The PDK used here is ASAP7 with modified .lib files: the timing, capacitance and power values were changed, while the .lef, .gds and wire RC files are unchanged. All results below are for the modified .lib, and differ from what the original PDK gives.

--- config.mk ---
export PLATFORM = asap7
export DESIGN_NAME = servo_pwm_array
export DESIGN_NICKNAME = d
export VERILOG_FILES = /design/src/rtl/servo_pwm_array.sv
export SDC_FILE = /design/constraint.sdc
export NUM_CORES = 1
export LEC_CHECK = 0
export BUFFER_PORTS_ARGS = -buffer_cell BUFx3_ASAP7_75t_R
export CAP_MARGIN = 20
export CORE_ASPECT_RATIO = 0.75
export CORE_MARGIN = 2
export CORE_UTILIZATION = 60
export CORNER = TC
export CTS_CLUSTER_DIAMETER = 20
export DETAILED_ROUTE_END_ITERATION = 10
export GPL_TIMING_DRIVEN = 1
export PLACE_DENSITY = 0.8
export SLEW_MARGIN = 10
export SYNTH_ARGS = -nofsm -noshare
export SYNTH_HDL_FRONTEND = slang
export SYNTH_SLANG_ARGS = --single-unit
export TC_NLDM_LIB_FILES = /design/modified/asap7sc7p5t_AO_RVT_TT_nldm_211120.lib /design/modified/asap7sc7p5t_INVBUF_RVT_TT_nldm_220122.lib /design/modified/asap7sc7p5t_OA_RVT_TT_nldm_211120.lib /design/modified/asap7sc7p5t_SIMPLE_RVT_TT_nldm_211120.lib /design/modified/asap7sc7p5t_SEQ_RVT_TT_nldm_220123.lib
--- constraint.sdc ---
# times in ps, capacitances in fF
create_clock -name clk -period 4670 [get_ports clk]
set_input_delay 233.5 -clock clk [delete_from_list [all_inputs] [get_ports clk]]
set_output_delay 233.5 -clock clk [all_outputs]
set_load 10 [all_outputs]
--- src/rtl/servo_pwm_array.sv ---
// Multi-channel hobby-servo PWM driver. One shared frame counter feeds N_CH
// lanes. Each lane holds a clamped target angle, a slew-limited commanded
// angle and a frame-sampled enable, and drives a registered PWM pin.

module servo_pwm_lane #(
    parameter int unsigned ANGLE_W    = 8,
    parameter int unsigned CW         = 15,
    parameter int unsigned HW         = 12,
    parameter int unsigned CMPW       = 15,
    parameter int unsigned MIN_CYCLES = 1100,
    parameter int unsigned K          = 6,
    parameter int unsigned MAX_ANGLE  = 180,
    parameter int unsigned SLEW_STEP  = 2,
    parameter int unsigned INIT_ANGLE = 90
) (
    input  logic               clk,
    input  logic               reset_n,
    input  logic               wrap,
    input  logic [CW-1:0]      cnt_d,
    input  logic               load,
    input  logic [ANGLE_W-1:0] angle,
    input  logic               en_req,
    output logic               pwm,
    output logic               at_target
);
    localparam logic [ANGLE_W-1:0] MAX_A  = ANGLE_W'(MAX_ANGLE);
    localparam logic [ANGLE_W-1:0] STEP   = ANGLE_W'(SLEW_STEP);
    localparam logic [ANGLE_W-1:0] INIT_A = ANGLE_W'(INIT_ANGLE);
    localparam logic [HW-1:0]      K_H    = HW'(K);
    localparam logic [HW-1:0]      MIN_H  = HW'(MIN_CYCLES);

    logic [ANGLE_W-1:0] tgt_q, tgt_d, cur_q, cur_d;
    logic [ANGLE_W-1:0] angle_clamped, diff, move;
    logic [HW-1:0]      high_d;
    logic               en_q, en_d, pwm_q, pwm_d;

    // Target capture: clamp the requested angle, hold when not loading.
    always_comb begin
        angle_clamped = (angle > MAX_A) ? MAX_A : angle;
        tgt_d         = load ? angle_clamped : tgt_q;
    end

    // Frame update: step toward the pre-edge target and sample the enable.
    always_comb begin
        diff  = (tgt_q > cur_q) ? (tgt_q - cur_q) : (cur_q - tgt_q);
        move  = (diff < STEP) ? diff : STEP;
        cur_d = cur_q;
        en_d  = en_q;
        if (wrap) begin
            en_d = en_req;
            if (SLEW_STEP == 0)     cur_d = tgt_q;
            else if (tgt_q > cur_q) cur_d = cur_q + move;
            else                    cur_d = cur_q - move;
        end
    end

    // Next PWM level from next-cycle counter/angle/enable so the pin is a flop.
    always_comb begin
        high_d = HW'(cur_d) * K_H + MIN_H;
        pwm_d  = en_d && (CMPW'(cnt_d) < CMPW'(high_d));
    end

    // Lane state registers.
    always_ff @(posedge clk or negedge reset_n) begin
        if (!reset_n) begin
            tgt_q <= INIT_A;
            cur_q <= INIT_A;
            en_q  <= 1'b0;
            pwm_q <= 1'b0;
        end else begin
            tgt_q <= tgt_d;
            cur_q <= cur_d;
            en_q  <= en_d;
            pwm_q <= pwm_d;
        end
    end

    assign pwm       = pwm_q;
    assign at_target = (cur_q == tgt_q);
endmodule

module servo_pwm_array #(
    parameter int unsigned N_CH          = 4,
    parameter int unsigned ANGLE_W       = 8,
    parameter int unsigned PERIOD_CYCLES = 23000,
    parameter int unsigned MIN_CYCLES    = 1100,
    parameter int unsigned K             = 6,
    parameter int unsigned MAX_ANGLE     = 180,
    parameter int unsigned SLEW_STEP     = 2,
    parameter int unsigned INIT_ANGLE    = 90
) (
    input  logic                      clk,
    input  logic                      reset_n,
    input  logic [N_CH*ANGLE_W-1:0]   angle_in,
    input  logic                      load,
    input  logic [N_CH-1:0]           ch_en,
    output logic [N_CH-1:0]           pwm,
    output logic                      frame_start,
    output logic [N_CH-1:0]           at_target
);
    localparam int unsigned CW   = $clog2(PERIOD_CYCLES);
    localparam int unsigned HW   = $clog2(MAX_ANGLE * K + MIN_CYCLES + 1);
    localparam int unsigned CMPW = (CW > HW) ? CW : HW;
    localparam logic [CW-1:0] LAST = CW'(PERIOD_CYCLES - 1);

    logic [CW-1:0] cnt_q, cnt_d;
    logic          wrap;
    logic          frame_start_q, frame_start_d;

    // Frame counter 0..PERIOD_CYCLES-1; frame_start registered against the next count.
    always_comb begin
        wrap          = (cnt_q == LAST);
        cnt_d         = wrap ? '0 : cnt_q + 1'b1;
        frame_start_d = (cnt_d == '0);
    end

    // Shared counter registers.
    always_ff @(posedge clk or negedge reset_n) begin
        if (!reset_n) begin
            cnt_q         <= '0;
            frame_start_q <= 1'b0;
        end else begin
            cnt_q         <= cnt_d;
            frame_start_q <= frame_start_d;
        end
    end

    assign frame_start = frame_start_q;

    for (genvar i = 0; i < N_CH; i++) begin : g_lane
        servo_pwm_lane #(
            .ANGLE_W(ANGLE_W), .CW(CW), .HW(HW), .CMPW(CMPW),
            .MIN_CYCLES(MIN_CYCLES), .K(K), .MAX_ANGLE(MAX_ANGLE),
            .SLEW_STEP(SLEW_STEP), .INIT_ANGLE(INIT_ANGLE)
        ) u_lane (
            .clk      (clk),
            .reset_n  (reset_n),
            .wrap     (wrap),
            .cnt_d    (cnt_d),
            .load     (load),
            .angle    (angle_in[i*ANGLE_W +: ANGLE_W]),
            .en_req   (ch_en[i]),
            .pwm      (pwm[i]),
            .at_target(at_target[i])
        );
    end
endmodule
--- asap7_excerpts/config.mk ---
# Excerpt of asap7/config.mk
# A value set with ?= is a default, which the design's own settings replace.
export DONT_USE_CELLS          = *x1p*_ASAP7* *xp*_ASAP7*
export DONT_USE_CELLS          += SDF* ICG*
export IO_PLACER_H             ?= M4
export IO_PLACER_V             ?= M5
export MIN_ROUTING_LAYER       ?= M2
export MIN_CLK_ROUTING_LAYER   ?= M4
export MAX_ROUTING_LAYER       ?= M7
--- asap7_excerpts/tech.lef ---
# Excerpt of asap7/lef/asap7_tech_1x_201209.lef
LAYER M1
  TYPE ROUTING ;
  DIRECTION VERTICAL ;
  PITCH 0.036 ;
  WIDTH 0.018 ;
END M1
LAYER M2
  TYPE ROUTING ;
  DIRECTION HORIZONTAL ;
  WIDTH 0.018 ;
  PITCH 0.045 0.036 ;
END M2
LAYER M3
  TYPE ROUTING ;
  DIRECTION VERTICAL ;
  PITCH 0.036 ;
  WIDTH 0.018 ;
END M3
LAYER M4
  TYPE ROUTING ;
  DIRECTION HORIZONTAL ;
  PITCH 0.048 ;
  WIDTH 0.024 ;
END M4
LAYER M5
  TYPE ROUTING ;
  DIRECTION VERTICAL ;
  PITCH 0.048 ;
  WIDTH 0.024 ;
END M5
LAYER M6
  TYPE ROUTING ;
  DIRECTION HORIZONTAL ;
  PITCH 0.064 ;
  WIDTH 0.032 ;
END M6
LAYER M7
  TYPE ROUTING ;
  DIRECTION VERTICAL ;
  PITCH 0.064 ;
  WIDTH 0.032 ;
  TYPE ROUTING ;
  DIRECTION VERTICAL ;
END M7
# Excerpt of asap7/lef/asap7sc7p5t_28_R_1x_220121a.lef
SITE asap7sc7p5t
  CLASS CORE ;
  SIZE 0.054 BY 0.270 ;
END asap7sc7p5t
--- asap7_excerpts/setRC.tcl ---
# Excerpt of asap7/setRC.tcl
# Resistance in kohm and capacitance in fF, per um of wire. Final timing uses extracted values instead.
set_layer_rc -layer M2 -resistance 4.62311E-02 -capacitance 1.84542E-01
set_layer_rc -layer M3 -resistance 3.63251E-02 -capacitance 1.53955E-01
set_layer_rc -layer M4 -resistance 2.03083E-02 -capacitance 1.89434E-01
set_layer_rc -layer M5 -resistance 1.93005E-02 -capacitance 1.71593E-01
set_layer_rc -layer M6 -resistance 1.18619E-02 -capacitance 1.76146E-01
set_layer_rc -layer M7 -resistance 1.25311E-02 -capacitance 1.47030E-01
set_wire_rc -signal -resistance 3.23151E-02 -capacitance 1.73323E-01
set_wire_rc -clock -resistance 5.13971E-02 -capacitance 1.44549E-01
--- asap7_excerpts/modified/cells.lib ---
/* Modified .lib (not the original ASAP7 values) */
/* Excerpt of the modified library that the flow read. Cells: for some kinds of gate, the type with
   the most total area after synthesis of the first run. Some cells of the worst setup path after
   synthesis of the first run are included. Some of that path's arcs have their delay table, with
   only the index points near the path's slews and loads. Of an arc's conditions, only those that
   set its delay on the path are kept. Further tables are examples, with their first few index
   points only. All files have the units and conditions of the first. Other cells, attributes and
   tables are omitted. */
/* /design/modified/asap7sc7p5t_AO_RVT_TT_nldm_211120.lib (modified) */
library (asap7sc7p5t_AO_RVT_TT_nldm_211120) {
  delay_model : table_lookup;
  capacitive_load_unit (1,ff);
  leakage_power_unit : "1pW";
  time_unit : "1ps";
  voltage_unit : "1V";
  input_threshold_pct_fall : 50;
  input_threshold_pct_rise : 50;
  nom_voltage : 0.7;
  output_threshold_pct_fall : 50;
  output_threshold_pct_rise : 50;
  slew_lower_threshold_pct_fall : 10;
  slew_lower_threshold_pct_rise : 10;
  slew_upper_threshold_pct_fall : 90;
  slew_upper_threshold_pct_rise : 90;
  lu_table_template (delay_template_7x7_x1) {
    variable_1 : input_net_transition;
    variable_2 : total_output_net_capacitance;
  }
  cell (AO21x1_ASAP7_75t_R) {
    area : 0.08748;
    leakage_power () {
      value : 72.7998;
    }
    pin (Y) {
      direction : output;
      function : "(A1 * A2) + (B)";
    }
    pin (A1) {
      direction : input;
      capacitance : 0.67279;
      rise_capacitance : 0.67279;
      fall_capacitance : 0.66245;
    }
    pin (A2) {
      direction : input;
      capacitance : 0.689724;
      rise_capacitance : 0.689724;
      fall_capacitance : 0.689228;
    }
    pin (B) {
      direction : input;
      capacitance : 0.690592;
      rise_capacitance : 0.683057;
      fall_capacitance : 0.690592;
    }
  }
  cell (AO31x2_ASAP7_75t_R) {
    area : 0.23328;
    pin (Y) {
      direction : output;
      function : "(A1 * A2 * A3) + (B)";
      timing () {
        related_pin : "B";
        timing_sense : positive_unate;
        timing_type : combinational;
        when : "(A1 * A2 * !A3)";
        cell_fall (delay_template_7x7_x1) {
          index_1 ("20, 40");
          index_2 ("1.44, 2.88, 5.76");
          values ( \
            "50.9806, 57.3277, 68.317", \
            "62.4123, 68.9774, 80.0602" \
          );
        }
      }
    }
    pin (A1) {
      direction : input;
      capacitance : 1.34015;
      rise_capacitance : 1.32553;
      fall_capacitance : 1.34015;
    }
    pin (A2) {
      direction : input;
      capacitance : 1.24744;
      rise_capacitance : 1.24744;
      fall_capacitance : 1.24508;
    }
    pin (A3) {
      direction : input;
      capacitance : 1.23499;
      rise_capacitance : 1.23499;
      fall_capacitance : 1.23155;
    }
    pin (B) {
      direction : input;
      capacitance : 1.10325;
      rise_capacitance : 1.10325;
      fall_capacitance : 1.10176;
    }
  }
}
/* /design/modified/asap7sc7p5t_INVBUF_RVT_TT_nldm_220122.lib (modified) */
library (asap7sc7p5t_INVBUF_RVT_TT_nldm_211120) {
  lu_table_template (delay_template_7x7_x1) {
    variable_1 : input_net_transition;
    variable_2 : total_output_net_capacitance;
  }
  cell (BUFx2_ASAP7_75t_R) {
    area : 0.0729;
    leakage_power () {
      value : 69.5773;
    }
    pin (Y) {
      direction : output;
      function : "A";
    }
    pin (A) {
      direction : input;
      capacitance : 0.480851;
      rise_capacitance : 0.480851;
      fall_capacitance : 0.480807;
    }
  }
  cell (BUFx3_ASAP7_75t_R) {
    area : 0.08748;
    pin (Y) {
      direction : output;
      function : "A";
      timing () {
        related_pin : "A";
        timing_sense : positive_unate;
        timing_type : combinational;
        cell_rise (delay_template_7x7_x1) {
          index_1 ("10, 20, 40");
          index_2 ("2.88, 5.76, 11.52");
          values ( \
            "23.4037, 28.4662, 37.9279", \
            "27.3247, 32.3532, 41.7134", \
            "33.6828, 38.7954, 48.2736" \
          );
        }
      }
    }
    pin (A) {
      direction : input;
      capacitance : 0.566631;
      rise_capacitance : 0.566631;
      fall_capacitance : 0.566609;
    }
  }
  cell (INVx1_ASAP7_75t_R) {
    area : 0.04374;
    leakage_power () {
      value : 24.5562;
    }
    pin (Y) {
      direction : output;
      function : "!A";
      timing () {
        related_pin : "A";
        timing_sense : negative_unate;
        timing_type : combinational;
        cell_rise (delay_template_7x7_x1) {
          index_1 ("20, 40, 80");
          index_2 ("5.76, 11.52");
          values ( \
            "67.5116, 114.487", \
            "83.1208, 130.027", \
            "112.985, 162.143" \
          );
        }
      }
    }
    pin (A) {
      direction : input;
      capacitance : 0.731515;
      rise_capacitance : 0.731515;
      fall_capacitance : 0.731183;
    }
  }
}
/* /design/modified/asap7sc7p5t_OA_RVT_TT_nldm_211120.lib (modified) */
library (asap7sc7p5t_OA_RVT_TT_nldm_211120) {
  lu_table_template (delay_template_7x7_x1) {
    variable_1 : input_net_transition;
    variable_2 : total_output_net_capacitance;
  }
  cell (OA211x2_ASAP7_75t_R) {
    area : 0.11664;
    pin (Y) {
      direction : output;
      function : "(A1 * B * C) + (A2 * B * C)";
      timing () {
        related_pin : "C";
        timing_sense : positive_unate;
        timing_type : combinational;
        when : "(A1 * !A2 * B)";
        cell_rise (delay_template_7x7_x1) {
          index_1 ("10, 20, 40");
          index_2 ("1.44, 2.88, 5.76");
          values ( \
            "35.0899, 40.2402, 48.8188", \
            "37.3964, 42.5356, 51.1118", \
            "41.4162, 46.5749, 55.1979" \
          );
        }
      }
    }
    pin (A1) {
      direction : input;
      capacitance : 0.600353;
      rise_capacitance : 0.594241;
      fall_capacitance : 0.600353;
    }
    pin (A2) {
      direction : input;
      capacitance : 0.635797;
      rise_capacitance : 0.635481;
      fall_capacitance : 0.635797;
    }
    pin (B) {
      direction : input;
      capacitance : 0.484389;
      rise_capacitance : 0.484389;
      fall_capacitance : 0.476685;
    }
    pin (C) {
      direction : input;
      capacitance : 0.497478;
      rise_capacitance : 0.497478;
      fall_capacitance : 0.486903;
    }
  }
  cell (OA21x2_ASAP7_75t_R) {
    area : 0.10206;
    leakage_power () {
      value : 108.471;
    }
    pin (Y) {
      direction : output;
      function : "(A1 * B) + (A2 * B)";
    }
    pin (A1) {
      direction : input;
      capacitance : 0.682261;
      rise_capacitance : 0.672988;
      fall_capacitance : 0.682261;
    }
    pin (A2) {
      direction : input;
      capacitance : 0.719416;
      rise_capacitance : 0.718227;
      fall_capacitance : 0.719416;
    }
    pin (B) {
      direction : input;
      capacitance : 0.704364;
      rise_capacitance : 0.704364;
      fall_capacitance : 0.695087;
    }
  }
}
/* /design/modified/asap7sc7p5t_SIMPLE_RVT_TT_nldm_211120.lib (modified) */
library (asap7sc7p5t_SIMPLE_RVT_TT_nldm_211120) {
  lu_table_template (delay_template_7x7_x1) {
    variable_1 : input_net_transition;
    variable_2 : total_output_net_capacitance;
  }
  power_lut_template (power_template_7x7_x1) {
    variable_1 : input_transition_time;
    variable_2 : total_output_net_capacitance;
  }
  cell (AND2x2_ASAP7_75t_R) {
    area : 0.08748;
    leakage_power () {
      value : 94.3652;
    }
    pin (Y) {
      direction : output;
      function : "(A * B)";
    }
    pin (A) {
      direction : input;
      capacitance : 0.613824;
      rise_capacitance : 0.613824;
      fall_capacitance : 0.597031;
    }
    pin (B) {
      direction : input;
      capacitance : 0.668429;
      rise_capacitance : 0.668052;
      fall_capacitance : 0.668429;
    }
  }
  cell (AND3x1_ASAP7_75t_R) {
    area : 0.08748;
    pin (Y) {
      direction : output;
      function : "(A * B * C)";
      timing () {
        related_pin : "A";
        timing_sense : positive_unate;
        timing_type : combinational;
        cell_fall (delay_template_7x7_x1) {
          index_1 ("20, 40, 80");
          index_2 ("0.72, 1.44");
          values ( \
            "33.3541, 38.0637", \
            "41.4251, 46.3492", \
            "52.3994, 57.6557" \
          );
        }
      }
    }
    pin (A) {
      direction : input;
      capacitance : 0.748989;
      rise_capacitance : 0.74816;
      fall_capacitance : 0.748989;
    }
    pin (B) {
      direction : input;
      capacitance : 0.702329;
      rise_capacitance : 0.702329;
      fall_capacitance : 0.687198;
    }
    pin (C) {
      direction : input;
      capacitance : 0.701408;
      rise_capacitance : 0.701408;
      fall_capacitance : 0.684882;
    }
  }
  cell (FAx1_ASAP7_75t_R) {
    area : 0.20412;
    leakage_power () {
      value : 118.826;
    }
    pin (CON) {
      direction : output;
      function : "(!A * !B) + (!A * !CI) + (!B * !CI)";
      timing () {
        related_pin : "CI";
        timing_sense : negative_unate;
        timing_type : combinational;
        when : "(!A * B)";
        cell_rise (delay_template_7x7_x1) {
          index_1 ("20, 40, 80, 160");
          index_2 ("1.44, 2.88, 5.76");
          values ( \
            "60.2842, 84.0272, 131.441", \
            "74.0145, 97.7687, 144.883", \
            "97.053, 125.266, 172.807", \
            "128.031, 165.793, 226.194" \
          );
        }
      }
    }
    pin (SN) {
      direction : output;
      function : "(A * B * !CI) + (A * !B * CI) + (!A * B * CI) + (!A * !B * !CI)";
    }
    pin (A) {
      direction : input;
      capacitance : 1.84523;
      rise_capacitance : 1.84152;
      fall_capacitance : 1.84523;
    }
    pin (B) {
      direction : input;
      capacitance : 2.01668;
      rise_capacitance : 2.01582;
      fall_capacitance : 2.01668;
    }
    pin (CI) {
      direction : input;
      capacitance : 1.5094;
      rise_capacitance : 1.50722;
      fall_capacitance : 1.5094;
    }
  }
  cell (NAND2x1_ASAP7_75t_R) {
    area : 0.08748;
    leakage_power () {
      value : 41.9683;
    }
    pin (Y) {
      direction : output;
      function : "(!A) + (!B)";
      timing () {
        related_pin : "A";
        timing_sense : negative_unate;
        timing_type : combinational;
        cell_rise (delay_template_7x7_x1) {
          index_1 ("80, 160");
          index_2 ("2.88, 5.76");
          values ( \
            "62.412, 82.8526", \
            "86.0078, 114.293" \
          );
        }
      }
      internal_power () {
        related_pin : "B";
        rise_power (power_template_7x7_x1) {
          index_1 ("5, 10");
          index_2 ("0.72, 1.44, 2.88");
          values ( \
            "0.224918, 0.233865, 0.241112", \
            "0.21607, 0.22308, 0.231188" \
          );
        }
      }
    }
    pin (A) {
      direction : input;
      capacitance : 1.11891;
      rise_capacitance : 1.11891;
      fall_capacitance : 1.07799;
    }
    pin (B) {
      direction : input;
      capacitance : 1.11907;
      rise_capacitance : 1.11739;
      fall_capacitance : 1.11907;
    }
  }
  cell (NOR2x1_ASAP7_75t_R) {
    area : 0.08748;
    leakage_power () {
      value : 60.7265;
    }
    pin (Y) {
      direction : output;
      function : "(!A * !B)";
    }
    pin (A) {
      direction : input;
      capacitance : 1.00136;
      rise_capacitance : 0.963743;
      fall_capacitance : 1.00136;
    }
    pin (B) {
      direction : input;
      capacitance : 1.01718;
      rise_capacitance : 1.01718;
      fall_capacitance : 1.01471;
    }
  }
  cell (NOR3x2_ASAP7_75t_R) {
    area : 0.2916;
    pin (Y) {
      direction : output;
      function : "(!A * !B * !C)";
      timing () {
        related_pin : "B";
        timing_sense : negative_unate;
        timing_type : combinational;
        cell_rise (delay_template_7x7_x1) {
          index_1 ("20, 40");
          index_2 ("5.76, 11.52, 23.04");
          values ( \
            "45.7383, 67.128, 109.806", \
            "54.6059, 76.722, 119.43" \
          );
        }
      }
    }
    pin (A) {
      direction : input;
      capacitance : 2.66285;
      rise_capacitance : 2.66285;
      fall_capacitance : 2.65501;
    }
    pin (B) {
      direction : input;
      capacitance : 2.60414;
      rise_capacitance : 2.50222;
      fall_capacitance : 2.60414;
    }
    pin (C) {
      direction : input;
      capacitance : 2.40228;
      rise_capacitance : 2.28919;
      fall_capacitance : 2.40228;
    }
  }
  cell (OR3x1_ASAP7_75t_R) {
    area : 0.08748;
    leakage_power () {
      value : 55.3204;
    }
    pin (Y) {
      direction : output;
      function : "(A) + (B) + (C)";
      timing () {
        related_pin : "A";
        timing_sense : positive_unate;
        timing_type : combinational;
        cell_rise (delay_template_7x7_x1) {
          index_1 ("40, 80, 160");
          index_2 ("0.72, 1.44");
          values ( \
            "31.3725, 35.922", \
            "38.4775, 43.096", \
            "47.4868, 52.3476" \
          );
        }
      }
    }
    pin (A) {
      direction : input;
      capacitance : 0.780792;
      rise_capacitance : 0.780792;
      fall_capacitance : 0.778024;
    }
    pin (B) {
      direction : input;
      capacitance : 0.730042;
      rise_capacitance : 0.715101;
      fall_capacitance : 0.730042;
    }
    pin (C) {
      direction : input;
      capacitance : 0.730419;
      rise_capacitance : 0.714084;
      fall_capacitance : 0.730419;
    }
  }
  cell (TIEHIx1_ASAP7_75t_R) {
    area : 0.04374;
    leakage_power () {
      value : 0.455953;
    }
    pin (H) {
      direction : output;
      function : "1";
    }
  }
  cell (XNOR2x2_ASAP7_75t_R) {
    area : 0.16038;
    leakage_power () {
      value : 170.307;
    }
    pin (Y) {
      direction : output;
      function : "(A * B) + (!A * !B)";
      timing () {
        related_pin : "A";
        timing_sense : positive_unate;
        timing_type : combinational;
        when : "B";
        cell_fall (delay_template_7x7_x1) {
          index_1 ("20, 40, 80");
          index_2 ("1.44, 2.88");
          values ( \
            "46.1003, 51.5941", \
            "53.3683, 58.7826", \
            "64.8826, 70.6389" \
          );
        }
      }
      internal_power () {
        related_pin : "B";
        when : "!A";
        rise_power (power_template_7x7_x1) {
          index_1 ("5, 10, 20");
          index_2 ("1.44, 2.88, 5.76");
          values ( \
            "0.509279, 0.51743, 0.52544", \
            "0.505161, 0.512975, 0.520692", \
            "0.499098, 0.506912, 0.515067" \
          );
        }
      }
    }
    pin (A) {
      direction : input;
      capacitance : 1.02129;
      rise_capacitance : 1.01681;
      fall_capacitance : 1.02129;
    }
    pin (B) {
      direction : input;
      capacitance : 0.987365;
      rise_capacitance : 0.987365;
      fall_capacitance : 0.877559;
    }
  }
}
/* /design/modified/asap7sc7p5t_SEQ_RVT_TT_nldm_220123.lib (modified) */
library (asap7sc7p5t_SEQ_RVT_TT_nldm_220123) {
  lu_table_template (delay_template_7x7) {
    variable_1 : input_net_transition;
    variable_2 : total_output_net_capacitance;
  }
  power_lut_template (passive_power_template_7x1) {
    variable_1 : input_transition_time;
  }
  cell (DFFASRHQNx1_ASAP7_75t_R) {
    area : 0.37908;
    leakage_power () {
      value : 173.133;
    }
    pin (QN) {
      direction : output;
      function : "IQN";
      timing () {
        related_pin : "CLK";
        timing_sense : non_unate;
        timing_type : rising_edge;
        cell_rise (delay_template_7x7) {
          index_1 ("5, 10, 20");
          index_2 ("0.72, 1.44, 2.88");
          values ( \
            "81.0319, 89.2267, 102.703", \
            "83.7569, 91.949, 105.434", \
            "89.0584, 97.2779, 110.748" \
          );
        }
      }
    }
    pin (CLK) {
      direction : input;
      capacitance : 0.541592;
      rise_capacitance : 0.541592;
      fall_capacitance : 0.539482;
      internal_power () {
        when : "(!D * !RESETN * !SETN * !QN)";
        rise_power (passive_power_template_7x1) {
          index_1 ("5, 10");
          values ( \
            "0.323087, 0.319571" \
          );
        }
      }
    }
    pin (D) {
      direction : input;
      capacitance : 0.657164;
      rise_capacitance : 0.657164;
      fall_capacitance : 0.653743;
    }
    pin (RESETN) {
      direction : input;
      capacitance : 0.865554;
      rise_capacitance : 0.865554;
      fall_capacitance : 0.862669;
    }
    pin (SETN) {
      direction : input;
      capacitance : 1.26296;
      rise_capacitance : 1.26037;
      fall_capacitance : 1.26296;
    }
    ff (IQN,IQNN) {
      clear : "!SETN";
      clocked_on : "CLK";
      next_state : "!D";
      preset : "!RESETN";
    }
  }
}
(results with the modified .lib)
Yosys cells after proc, flatten, opt, wreduce, memory -nomap -nowiden. Cells that the tools add are included.

$add $sub $neg: 21. Multiply operators: 4. Divide/modulo/power cells: 0. Order comparisons: 16. Eq/ne operators: 5. Shift-type cells: 0. Multiplexer cells: 25. Bitwise logic cells: 0. Reduce and logical (&&, ||, !) cells: 5.

Operator list (number): $mux W8 (20); $sub A8 B8 Y8 (12); $lt A15 B12 Y1 (4); $add A11 B11 Y12 const B (4); $mul A8 B2 Y10 const B (4); $add A8 B8 Y8 (4); $eq A8 B8 Y1 (4); $gt A8 B8 Y1 (4); $gt A8 B8 Y1 const B (4); $lt A8 B2 Y1 const B (4); $add A15 B1 Y15 const B (1); $eq A15 B15 Y1 const B (1); $logic_not A15 Y1 (1); $mux W15 (1); $logic_and A1 B1 Y1 (4); $mux W1 (4).

Register bits: 88. Latch bits: 0. Bits in writable memories: 0. Memory bits (read-only): 0. Input bits: 39. Output and inout bits: 9. Logic and storage cells: 94. Memories: 0.

Depth between registers and ports, before layout. Gate-level depths: netlist of the first run.

Depth after elaboration: 11. Mapped depth: 34. Gate-level depth less buffers: 33.

Cells and area by module. A second synthesis of the first run with hierarchy kept.

Cell total of the unflattened synthesis: 1466. Area, all modules: 191.537 um2.

By module, submodules not included: servo_pwm_lane (g_lane[0].u_lane ...) (instances 3, cells each 348, area each 44.965 um2, seq. area each 6.823 um2); servo_pwm_lane (g_lane[2].u_lane) (instances 1, cells each 354, area each 45.402 um2, seq. area each 6.823 um2); servo_pwm_array (instances 1, cells each 68, area each 11.241 um2, seq. area each 6.065 um2).

Worst setup path before layout of the first run. Ideal clock, no wire load.

Path type: register to register. Start: register g_lane[0].u_lane.tgt_q[0]. End: register g_lane[0].u_lane.pwm_q. Setup time: 35.6 ps. Data arrival time: 2314.6 ps. Data required time: 4634.4 ps. Setup slack: 2319.9 ps. Stages on the path, launching flop included: 34. Buffers on the path: 1. Clock period less this slack: 2350.1 ps. Path through: DFFASRHQNx1 -> BUFx3 -> INVx1 -> NAND2x1 -> INVx1 -> FAx1 -> MAJx2 -> AOI211x1 -> OR5x1 -> AO31x2 -> NOR3x2 -> INVx2 -> NAND2x1 -> AND2x2 -> FAx1 -> INVx1 -> AO21x1 -> OA21x2 -> FAx1 -> FAx1 -> AND2x2 -> AO21x1 -> INVx1 -> OR4x1 -> AOI22x1 -> OR4x1 -> AND3x1 -> OR5x1 -> AO21x1 -> XNOR2x2 -> AO22x1 -> AOI21x1 -> OR3x1 -> OA211x2.

Word-level cells in the longest chain between the ends: 11. Elaborated cells between the ends (all ways): 14. Classes of those cells: 5 x add/sub; 1 x mul; 3 x order compare; 4 x mux; 1 x reduce/logical.

RTL lines: start, declared (line 32) `logic [ANGLE_W-1:0] tgt_q, tgt_d, cur_q, cur_d;`; start signal, assigned (line 71) `tgt_q <= tgt_d;`; $sub A8 B8 Y8 or $gt A8 B8 Y1 (tied branches) (line 45, 52); $mux W8 (line 45) `diff = (tgt_q > cur_q) ? (tgt_q - cur_q) : (cur_q - tgt_q);`; $lt A8 B2 Y1 (line 46) `move = (diff < STEP) ? diff : STEP;`; $mux W8 (line 46); $sub A8 B8 Y8 or $add A8 B8 Y8 (tied branches) (line 53, 52); $mux W8 * (line 52) `else if (tgt_q > cur_q) cur_d = cur_q + move;`; $mux W8 * (line 49) `if (wrap) begin`; named net g_lane[0].u_lane.cur_d[5] (line 32); $mul A8 B2 Y10 * (line 59) `high_d = HW'(cur_d) * K_H + MIN_H;`; $add A11 B11 Y12 * (line 59); $lt A15 B12 Y1 * (line 60) `pwm_d = en_d && (CMPW'(cnt_d) < CMPW'(high_d));`; $logic_and A1 B1 Y1 * (line 60); named net g_lane[0].u_lane.pwm_d (line 35) `logic en_q, en_d, pwm_q, pwm_d;`; end signal, assigned (line 74) `pwm_q <= pwm_d;`; end, declared (line 35).

The timed path passes the listed nets; every way through them passes the cells marked *. A chain may end at the register's enable or synchronous reset.

Worst setup path in the final report of the first run. Same ends and word-level chain as after synthesis.

Cells and area after synthesis of the first run, for the excerpt's cell types.
Instances and area: DFFASRHQNx1 (number 88, total area 33.359 um2); XNOR2x2 (number 96, total area 15.396 um2); NAND2x1 (number 99, total area 8.661 um2); AO21x1 (number 97, total area 8.486 um2); AND2x2 (number 92, total area 8.048 um2); AND3x1 (number 77, total area 6.736 um2); OA21x2 (number 62, total area 6.328 um2); BUFx2 (number 76, total area 5.540 um2); INVx1 (number 125, total area 5.468 um2); OR3x1 (number 61, total area 5.336 um2); OA211x2 (number 38, total area 4.432 um2); FAx1 (number 19, total area 3.878 um2); NOR2x1 (number 36, total area 3.149 um2); AO31x2 (number 10, total area 2.333 um2); BUFx3 (number 15, total area 1.312 um2); NOR3x2 (number 1, total area 0.292 um2); TIEHIx1 (number 1, total area 0.044 um2); types not in the excerpt (40) (number 452, total area 59.968 um2); all cells (number 1445, total area 178.765 um2).

Slew, load and delay along the worst setup path after synthesis of the first run. Ideal clock, no wire load.

Path type: register to register. Launch clock arrival: 0.0 ps.

Arcs: DFFASRHQNx1 (timing arc CLK -> QN, edges rise -> rise, input slew 0.0 ps, output load 0.57 fF, cell delay 76.6 ps); BUFx3 (timing arc A -> Y, edges rise -> rise, input slew 27.7 ps, output load 6.59 fF, cell delay 36.2 ps); INVx1 (timing arc A -> Y, edges rise -> fall, input slew 28.4 ps, output load 5.59 fF, cell delay 62.8 ps); NAND2x1 (timing arc A -> Y, edges fall -> rise, input slew 86.3 ps, output load 3.58 fF, cell delay 69.4 ps); INVx1 (timing arc A -> Y, edges rise -> fall, input slew 78.1 ps, output load 2.79 fF, cell delay 67.0 ps); FAx1 (timing arc CI -> CON, edges fall -> rise, input slew 75.4 ps, output load 1.99 fF, cell delay 104.9 ps); MAJx2 (timing arc C -> Y, edges rise -> rise, input slew 166.4 ps, output load 2.36 fF, cell delay 102.6 ps); AOI211x1 (timing arc A2 -> Y, edges rise -> fall, input slew 40.0 ps, output load 0.62 fF, cell delay 50.9 ps); OR5x1 (timing arc B -> Y, edges fall -> fall, input slew 67.6 ps, output load 1.10 fF, cell delay 80.7 ps); AO31x2 (timing arc B -> Y, edges fall -> fall, input slew 28.9 ps, output load 2.60 fF, cell delay 61.3 ps); NOR3x2 (timing arc B -> Y, edges fall -> rise, input slew 30.3 ps, output load 6.21 fF, cell delay 52.0 ps); INVx2 (timing arc A -> Y, edges rise -> fall, input slew 75.9 ps, output load 5.16 fF, cell delay 62.0 ps); [... 11 more ...]; INVx1 (timing arc A -> Y, edges fall -> rise, input slew 75.9 ps, output load 6.43 fF, cell delay 115.7 ps); OR4x1 (timing arc D -> Y, edges rise -> rise, input slew 145.9 ps, output load 1.34 fF, cell delay 59.3 ps); AOI22x1 (timing arc B2 -> Y, edges rise -> fall, input slew 25.5 ps, output load 0.73 fF, cell delay 31.6 ps); OR4x1 (timing arc B -> Y, edges fall -> fall, input slew 61.6 ps, output load 2.11 fF, cell delay 77.4 ps); AND3x1 (timing arc A -> Y, edges fall -> fall, input slew 35.6 ps, output load 0.62 fF, cell delay 39.0 ps); OR5x1 (timing arc B -> Y, edges fall -> fall, input slew 14.7 ps, output load 1.57 fF, cell delay 68.9 ps); AO21x1 (timing arc B -> Y, edges fall -> fall, input slew 32.7 ps, output load 3.11 fF, cell delay 76.0 ps); XNOR2x2 (timing arc A -> Y, edges fall -> fall, input slew 53.2 ps, output load 1.51 fF, cell delay 57.4 ps); AO22x1 (timing arc A2 -> Y, edges fall -> fall, input slew 19.4 ps, output load 1.37 fF, cell delay 65.1 ps); AOI21x1 (timing arc B -> Y, edges fall -> rise, input slew 32.6 ps, output load 0.78 fF, cell delay 37.2 ps); OR3x1 (timing arc A -> Y, edges rise -> rise, input slew 41.9 ps, output load 0.50 fF, cell delay 30.3 ps); OA211x2 (timing arc C -> Y, edges rise -> rise, input slew 12.6 ps, output load 0.66 fF, cell delay 32.9 ps).

Data arrival time: 2314.6 ps. Data required time: 4634.4 ps. Setup slack: 2319.9 ps.

(results with the modified .lib)
==> out/metrics.csv, run 1 <==
metric,value,unit
synth-seq-area-share,18.7,%
htreeDepth,3,
netlist_area,179,µm²
power_switching,0.0233,mW
setup_viol,0,
hold_viol,0,
clk_latency,88,ps
cp.required,4754,ps
synth_top_flop_cell,DFFASRHQNx1,
internal-power,0.0330,mW
port-buffer-count,47,
worstPathArrival,2765,ps
cts_tree,done,
postCtsSetupRepairBufs,0,
yosys-top-cells-area,"DFFASRHQNx1, XNOR2x2, NAND2x1, AO21x1, AND2x2",
globalplace.congestion,0.626,
drt_wl_total,3860,µm
fin_cells,1618,
clock.fmax,373,MHz
cts.clk_slew.worst_paths,40,ps
start_kind,register,
async_flop_share,100,%
synth-seq-cells,88,
drive_gt1_share,35.5,%
rsz0062_at_grt,no,
seq_power_share,35.1,%
leakagePower,99.1,nW
status,completed,
synth.distinct_cells,57,
worst_path_max_delay_cell,FAx1,
swShare,41.3,%
p_clk_share,30.6,%
grt_max_degree,64,
cp_top_family,simple AND/OR/NAND/NOR gates,
ant_nets,0,
placed_cells,1602,
max_stage_delay,236,ps
hold_class,reg2reg,
rrSetupSlack,1988,ps
netlist_instances,1445,
worstMarginPinSlew,263,ps
clock-root-buffer,BUFx4,
comb_power_share,34.2,%
clock_sinks,88,
syn_avg_cell_area,0.124,µm²
yosys_warnings,1,
maxCapViolCount,0,
yosysMostFrequentCell,INVx1,
io_pins,48,
synth_top_area_cell,DFFASRHQNx1,
rows,54,
die_w,23.9,µm
cts_resized,0,
dieArea,453,µm²
grt_pass1_vias,12100,
endpoint_kind,register,
routedWlPerCell,2.38,µm
power_density,304,mW/mm²
grt_pass1_wl,6080,µm
critPathBufInv,5,
hpwl,3010,µm
fillers,1567,
ys_top_cells_by_count,"INVx1, NAND2x1, AO21x1",
crit_type,reg2reg,
worstPathMaxFanout,8,
grt_overflow_total,0,
cts_buffers,9,
start_util,61.7,%
slew_headroom,17.8,%
netlist.area_leader.share,18.7,%
final_util,64.1,%
drc,0,
route.vias.total,14000,
fin_worst_skew,6.66,ps
finalCritPeriodShare,57.4,%
tns,0,ps
drt_iter0_markers,420,
area_delta_synth_final,3.89,%
die_h,18.9,µm
num_antenna_cells,0,
vias_per_cell,8.67,
finalPower,0.0564,mW
ir_worst_vdd,173,µV
firstDrtPassIters,4,
grt_util_all_layers,9.98,%
ctsHoldBuffers,0,
slew_viol_final,0,
hold_ws,105,ps
core-area,290,µm²
final_nets,1563,
clock_path_buffers,2,
min_period,2682,ps
[cell type report]
type	count	area, µm²	area share [%]
clock buffers	11	1.59	0.856
clock inverters	5	0.773	0.416
inverters	147	6.95	3.74
multi-input cells	1111	131	70.4
flip-flops and latches	88	33.4	18.0
well taps	108	3.15	1.70
tie cells	88	3.85	2.07
repair buffers	60	5.32	2.87
[cell usage in the layout, fill, tap and decap left out, types with 10 or more instances in the layout]
master	n
DFFASRHQNx1	88
MAJx2	26
XNOR2x2	96
OA211x2	38
AOI211x1	18
OA21x2	62
INVx2	16
AO22x1	37
AOI21x1	31
XOR2x2	28
AND4x1	31
AND2x2	92
BUFx3	58
NAND2x1	99
AND5x1	17
AO211x2	10
FAx1	19
BUFx4	10
NOR2x1	36
OR4x1	31
TIEHIx1	88
OR2x2	24
NAND3x1	10
INVx1	124
AND3x1	77
OA22x2	18
OAI21x1	32
AO21x1	97
AO31x2	10
OR3x1	61
AOI22x1	20
OA31x2	13
AO221x1	21
[worst paths after layout]
kind                                                start                        end  depth (start not counted)
min in group asynchronous                         reset_n  g_lane[3].u_lane.tgt_q[5]                          1
worst min register to register      g_lane[1].u_lane.en_q      g_lane[1].u_lane.en_q                          2
worst max-delay path            g_lane[0].u_lane.tgt_q[0]       g_lane[0].u_lane.pwm                         32
worst min-delay path                g_lane[1].u_lane.en_q      g_lane[1].u_lane.en_q                          2
max in group asynchronous                         reset_n  g_lane[2].u_lane.tgt_q[6]                          2
worst max register to register  g_lane[0].u_lane.tgt_q[0]       g_lane[0].u_lane.pwm                         32
[through the flow]
| stage | setup slack [ps] | area, µm² |
|---|---|---|
| 2_1_floorplan | 2320 | 183 |
| 3_3_place_gp | 2082 | 183 |
| 3_5_place_dp | 2021 | 183 |
| 4_1_cts | 2015 | 186 |
| 5_1_grt | 1871 | 186 |
| 6_report | 1988 | 186 |
[registers in the layout, summed over array words and instances, names as in the netlist]
register             cells
g_lane.u_lane.cur_q     32
g_lane.u_lane.tgt_q     32
g_lane.u_lane.pwm        4
g_lane.u_lane.en_q       4
frame_start              1
cnt_q                   15
[kinds of logic (layout without fill, tap and decap cells)]
family / after synthesis / after routing / synth area share [%]
simple gates: 502 / 502 / 26.6
fa+ha+maj: 45 / 45 / 4.08
xor+xnor: 124 / 124 / 11.1
flops: 88 / 88 / 18.7
other cells: 1 / 88 / 0.0245
compound gates: 440 / 440 / 31.3
buf+inv: 245 / 223 / 8.19
[worst min-delay path, stage by stage (launching register included)]
cell and delay, ps:
DFFASRHQNx1 96, NAND2x1 17, OA21x2 25
[power groups by stage]
stage / Clock (mW) / Sequential (mW) / Combinational, mW
final: 0.0173 / 0.0198 / 0.0193
after floorplan: 0 / 0.0195 / 0.0173
after global routing: 0.0181 / 0.0199 / 0.0201
after global placement: 0 / 0.0204 / 0.0189
after CTS: 0.0174 / 0.0198 / 0.0192
after detailed placement: 0 / 0.0205 / 0.0191
[routing by layer]
metal	track usage (%)	wire [µm]	vias to the layer above
M4	2.49	491	60
M2	26.3	1530	7739
M7	0	0	-
M5	1.81	84	2
M6	0	0	0
M1	-	-	5191
M3	18.3	1750	1030
No activity file was read; power rests on OpenSTA's default activity.
==> inputs of run 2 (changes only) <==
--- a/config.mk
+++ b/config.mk
@@ -9,7 +9,7 @@
 export CAP_MARGIN = 20
 export CORE_ASPECT_RATIO = 0.75
 export CORE_MARGIN = 2
-export CORE_UTILIZATION = 60
+export CORE_UTILIZATION = 58
 export CORNER = TC
 export CTS_CLUSTER_DIAMETER = 20
 export DETAILED_ROUTE_END_ITERATION = 10
==> constraint.sdc (replaced) <==
# times in ps, capacitances in fF
create_clock -name clk -period 2360 [get_ports clk]
set_input_delay 118 -clock clk [delete_from_list [all_inputs] [get_ports clk]]
set_output_delay 118 -clock clk [all_outputs]
set_load 10 [all_outputs]
(results with the modified .lib)
==> out/metrics.csv, run 2 (same netlist as run 1, synthesis figures left out) <==
metric,value,unit,change
worstMarginPinSlew,262,ps,-0.858 ps
cts.clk_slew.worst_paths,39,ps,about the same
rsz0062_at_grt,no,,
clock.fmax,440,MHz,+18%
leakagePower,101,nW,+1.9%
num_antenna_cells,0,,unchanged
m3_usage,18.6,%,+0.33 points
endpoint_kind,register,,
ant_nets,0,,unchanged
core-area,300,µm²,+3.5%
globalplace.congestion,0.603,,-3.8%
worstPathArrival,2337,ps,-428 ps
crit_top_cell,FAx1,,
die_h,19.2,µm,+1.4%
final_common_cell,INVx1,,
port-buffer-count,47,,unchanged
io_pins,48,,unchanged
use_m2,24.4,%,-1.9 points
dieArea,466,µm²,+2.8%
grt_max_degree,57,,-11%
rows,55,,+1.9%
area_delta_synth_final,5.02,%,
drt_wl_total,3820,µm,-0.99%
route.vias.total,14000,,-0.50%
cts_tree,done,,
ir_worst_vdd,537,µV,+210%
die_w,24.3,µm,+1.4%
hpwl,3000,µm,-0.24%
start_util,59.6,%,-2.1 points
min_period,2275,ps,-407 ps
clock_path_buffers,2,,unchanged
finalPower,0.115,mW,+100%
grt_util_all_layers,9.62,%,-0.36 points
finalCritPeriodShare,96.4,%,+39 points
m4_usage,2.28,%,-0.21 points
worst_path_max_delay_cell,FAx1,,
hold_ws,38.6,ps,-65.9 ps
drt_iter0_markers,374,,-11%
top_usage_layer,M2,,
clk_latency,87,ps,about the same
setup_viol,0,,unchanged
power_density,613,mW/mm²,+100%
status,completed,,
hold_viol,0,,unchanged
final_nets,1579,,+1.0%
post-route-cell-area,188,µm²,+1.1%
post_dp_cell_area,184,µm²,+0.60%
maxCapViolCount,0,,unchanged
hold_class,in2async,,
vias_per_cell,8.53,,-1.6%
layout_common_cells,"INVx1, NAND2x1, AO21x1",,
clock_sinks,88,,unchanged
crit_type,reg2reg,,
clock-root-buffer,BUFx4,,
ctsHoldBuffers,0,,unchanged
slew_headroom,18.1,%,+0.27 points
cts_buffers,9,,unchanged
fillers,1590,,+1.5%
start_kind,register,,
slew_viol_final,0,,unchanged
htreeDepth,3,,unchanged
firstDrtPassIters,4,,unchanged
grt_overflow_total,0,,unchanged
grt_pass1_wl,6050,µm,-0.46%
drive_gt1_share,36.2,%,+0.74 points
grt_pass1_vias,12200,,+1.3%
worstPathMaxFanout,11,,+3
drc,0,,unchanged
max_stage_delay,207,ps,-29 ps
reg.largest.list,"g_lane.u_lane.cur_q x32, g_lane.u_lane.tgt_q x32, cnt_q x15",,
routedWlPerCell,2.33,µm,-2.1%
fin_worst_skew,7.49,ps,+0.826 ps
cp.required,2423,ps,-2331 ps
==> run 2: changes by cell type in the layout (fill, tap and decap cells not counted) <==
cell and delta:
INVx5 -2, INVx2 +1, INVx1 -1, CKINVDCx5p33 +1, BUFx24 +1, BUFx3 +16
==> run 2: timing repair <==
action                                  4_1_cts  5_1_grt
pin swaps                                     0        2
endpoints found under the hold margin         0        0
endpoints found under the setup margin        1        1
setup buffers                                 0        4
gates resized for setup                       1        0
==> run 2: layer usage <==
metal  part of all wire (%)  wire length [µm]  vias up
M7                        0                 0        -
M6                     0.13                 5        0
M5                      2.0                77        4
M4                       12               461       62
M3                       46              1770      995
M2                       39              1500     7667
M1                        -                 -     5224
==> run 2: stage by stage <==
step                      TNS [ps]  std cells  setup WS, ps  utilization, %
after global placement           0       1616          34.9            61.5
after detailed placement     -11.9       1616         -11.9            61.5
after CTS                        0       1632          20.6            62.5
after floorplan                  0       1532          9.89               -
after global routing             0       1636          10.4            62.6
final                            0       1636          85.2            62.6
==> run 2: path summary, 6_finish.rpt <==
check	startpoint	endpoint	slack, ps	cells past startpoint
max in group asynchronous	reset_n	g_lane[2].u_lane.cur_q[4]	2054	2
min	reset_n	g_lane[3].u_lane.tgt_q[5]	39	1
min in group clk	ch_en[3]	g_lane[3].u_lane.en_q	45	2
max	g_lane[0].u_lane.cur_q[0]	g_lane[0].u_lane.pwm	85	33
max reg2reg	g_lane[0].u_lane.cur_q[0]	g_lane[0].u_lane.pwm	85	33
min reg2reg	g_lane[3].u_lane.en_q	g_lane[3].u_lane.en_q	105	2
==> run 2: final cells by class <==
cell class	instances	area, µm²	area share (%)
clock buffers	12	2.03	1.08
repair buffers	76	6.72	3.58
inverters	147	6.97	3.71
well taps	110	3.21	1.71
clock inverters	4	0.889	0.474
tie cells	88	3.85	2.05
flip-flops and latches	88	33.4	17.8
multi-input cells	1111	131	69.6
==> run 2: power by group <==
part           total (mW)  switching [mW]  internal, mW
registers          0.0391         0.00311        0.0360
clock network      0.0377          0.0202        0.0175
logic              0.0384          0.0227        0.0156
total               0.115          0.0460        0.0691
==> run 2: critical path, delay by kind of cell, from the launching register on <==
kind	cells	cell delay [ps]
fa+ha+maj	5	522
xor+xnor	1	59
compound gates	10	540
buf+inv	6	345
flops	1	108
simple gates	11	670
==> inputs of run 3 (changes only) <==
--- a/config.mk
+++ b/config.mk
@@ -11,6 +11,7 @@
 export CORE_MARGIN = 2
 export CORE_UTILIZATION = 58
 export CORNER = TC
+export CTS_BUF_LIST = BUFx4_ASAP7_75t_R BUFx8_ASAP7_75t_R BUFx16f_ASAP7_75t_R
 export CTS_CLUSTER_DIAMETER = 20
 export DETAILED_ROUTE_END_ITERATION = 10
 export GPL_TIMING_DRIVEN = 1
(results with the modified .lib)
==> out/metrics.csv, run 3 (same netlist as run 1, synthesis figures left out) <==
metric,value,unit,change
clock_sinks,88,,unchanged
drive_gt1_share,36.2,%,unchanged
drt_iter0_markers,402,,+7.5%
hold_ws,38.0,ps,-0.598 ps
fin_cells,1636,,unchanged
hold_class,in2async,,
hold_viol,0,,unchanged
num_antenna_cells,0,,unchanged
firstDrtPassIters,5,,+1
crit_type,reg2reg,,
multiInputGateArea,131,µm²,unchanged
hpwl,3000,µm,unchanged
cp_top_family,simple AND/OR/NAND/NOR gates,,
clock.fmax,440,MHz,about the same
core-area,300,µm²,unchanged
globalplace.congestion,0.603,,unchanged
pre_cts_ws,-11.9,ps,unchanged
cts_tree,done,,
reg2reg_to,g_lane[0].u_lane.pwm,,
worst_path_max_delay_cell,FAx1,,
worstPathMaxFanout,11,,unchanged
endpoint_kind,register,,
ir_worst_vdd,355,µV,-34%
clk_latency,87,ps,about the same
rsz0062_at_grt,no,,
drc,0,,unchanged
clock_path_buffers,2,,unchanged
cp.required,2423,ps,about the same
max_stage_delay,205,ps,about the same
crit_top_cell,FAx1,,
leakagePower,101,nW,-0.27%
grt_overflow_total,0,,unchanged
start_util,59.6,%,unchanged
htreeDepth,3,,unchanged
worstMarginPinSlew,263,ps,+1.31 ps
drt_wl_total,3810,µm,-0.10%
route.vias.total,14000,,+0.10%
rrSetupSlack,85,ps,about the same
die_h,19.2,µm,unchanged
grt_pass1_vias,12200,,-0.082%
power_density,597,mW/mm²,-2.7%
slew_viol_final,0,,unchanged
reg2reg_from,g_lane[0].u_lane.cur_q[0],,
area_delta_synth_final,4.86,%,
grt_max_degree,57,,unchanged
r2r_cells,33,,unchanged
slew_headroom,17.7,%,-0.41 points
io_pins,48,,unchanged
start_kind,register,,
dieArea,466,µm²,unchanged
fillers,1592,,+0.13%
final_nets,1579,,unchanged
finalCritPeriodShare,96.4,%,about the same
cts.clk_slew.worst_paths,39,ps,about the same
placed_cells,1616,,unchanged
min_period,2275,ps,+0.283 ps
vias_per_cell,8.54,,+0.10%
tns,0,ps,unchanged
layout_common_cells,"INVx1, NAND2x1, AO21x1",,
rows,55,,unchanged
seq_area,33.4,µm²,unchanged
port-buffer-count,47,,unchanged
setup_viol,0,,unchanged
cp_num_cells,33,,unchanged
status,completed,,
clock-root-buffer,BUFx4,,
layout_setup_ws,84.9,ps,-0.284 ps
die_w,24.3,µm,unchanged
cts_buffers,9,,unchanged
worstPathArrival,2338,ps,about the same
ant_nets,0,,unchanged
grt_util_all_layers,9.62,%,about the same
grt_pass1_wl,6060,µm,about the same
finalPower,0.112,mW,-2.8%
critPathBufInv,6,,unchanged
reg.largest.list,"g_lane.u_lane.cur_q x32, g_lane.u_lane.tgt_q x32, cnt_q x15",,
final_common_cell,INVx1,,
routedWlPerCell,2.33,µm,-0.10%
ctsHoldBuffers,0,,unchanged
fin_worst_skew,7.38,ps,-0.107 ps
maxCapViolCount,0,,unchanged
run 3: cell types whose count changed in the layout (fill, tap and decap cells not counted):
cell     change
BUFx12       -1
BUFx16f      +2
BUFx24       -2
BUFx8        +1
run 3: power breakdown:
group	internal [mW]	switching [mW]
clock network	0.0144	0.0201
logic	0.0156	0.0226
registers	0.0360	0.00311
run 3: final cells by class:
type	instances	area share (%)
multi-input combinational	1111	69.7
sequential	88	17.8
inverter	147	3.72
timing repair buffer	76	3.59
tie	88	2.05
tap	110	1.71
clock buffer	12	0.926
clock inverter	4	0.474
run 3: how the worst max path moves through the flow:
stage,to,slack [ps],startpoint
after detailed placement,g_lane[0].u_lane.pwm,-12,g_lane[0].u_lane.cur_q[0]
after floorplan,g_lane[0].u_lane.pwm,10,g_lane[0].u_lane.tgt_q[0]
after global routing,g_lane[3].u_lane.pwm,10,g_lane[3].u_lane.tgt_q[1]
after global placement,g_lane[0].u_lane.pwm,35,g_lane[0].u_lane.cur_q[0]
after CTS,g_lane[0].u_lane.pwm,21,g_lane[0].u_lane.cur_q[0]
final,g_lane[0].u_lane.pwm,85,g_lane[0].u_lane.cur_q[0]
run 3: per-layer routing:
metal  wire length (µm)  up-vias  track usage, %
M4                  460       52            2.25
M3                 1770      966            18.6
M2                 1500     7723            24.5
M5                   78        2            1.51
M7                    0        -               0
M1                    -     5223               -
M6                    4        0               0
run 3: repair_timing:
item	CTS	global route
pin swaps	0	2
gates resized for setup	1	0
setup buffers	0	4
endpoints found under the setup margin	1	1
run 3: stage by stage:
step | util (%) | area [µm²]
global route | 62.5 | 187
CTS | 62.4 | 187
global placement | 61.5 | 184
detailed placement | 61.5 | 184
finish | 62.5 | 187
floorplan | - | 183
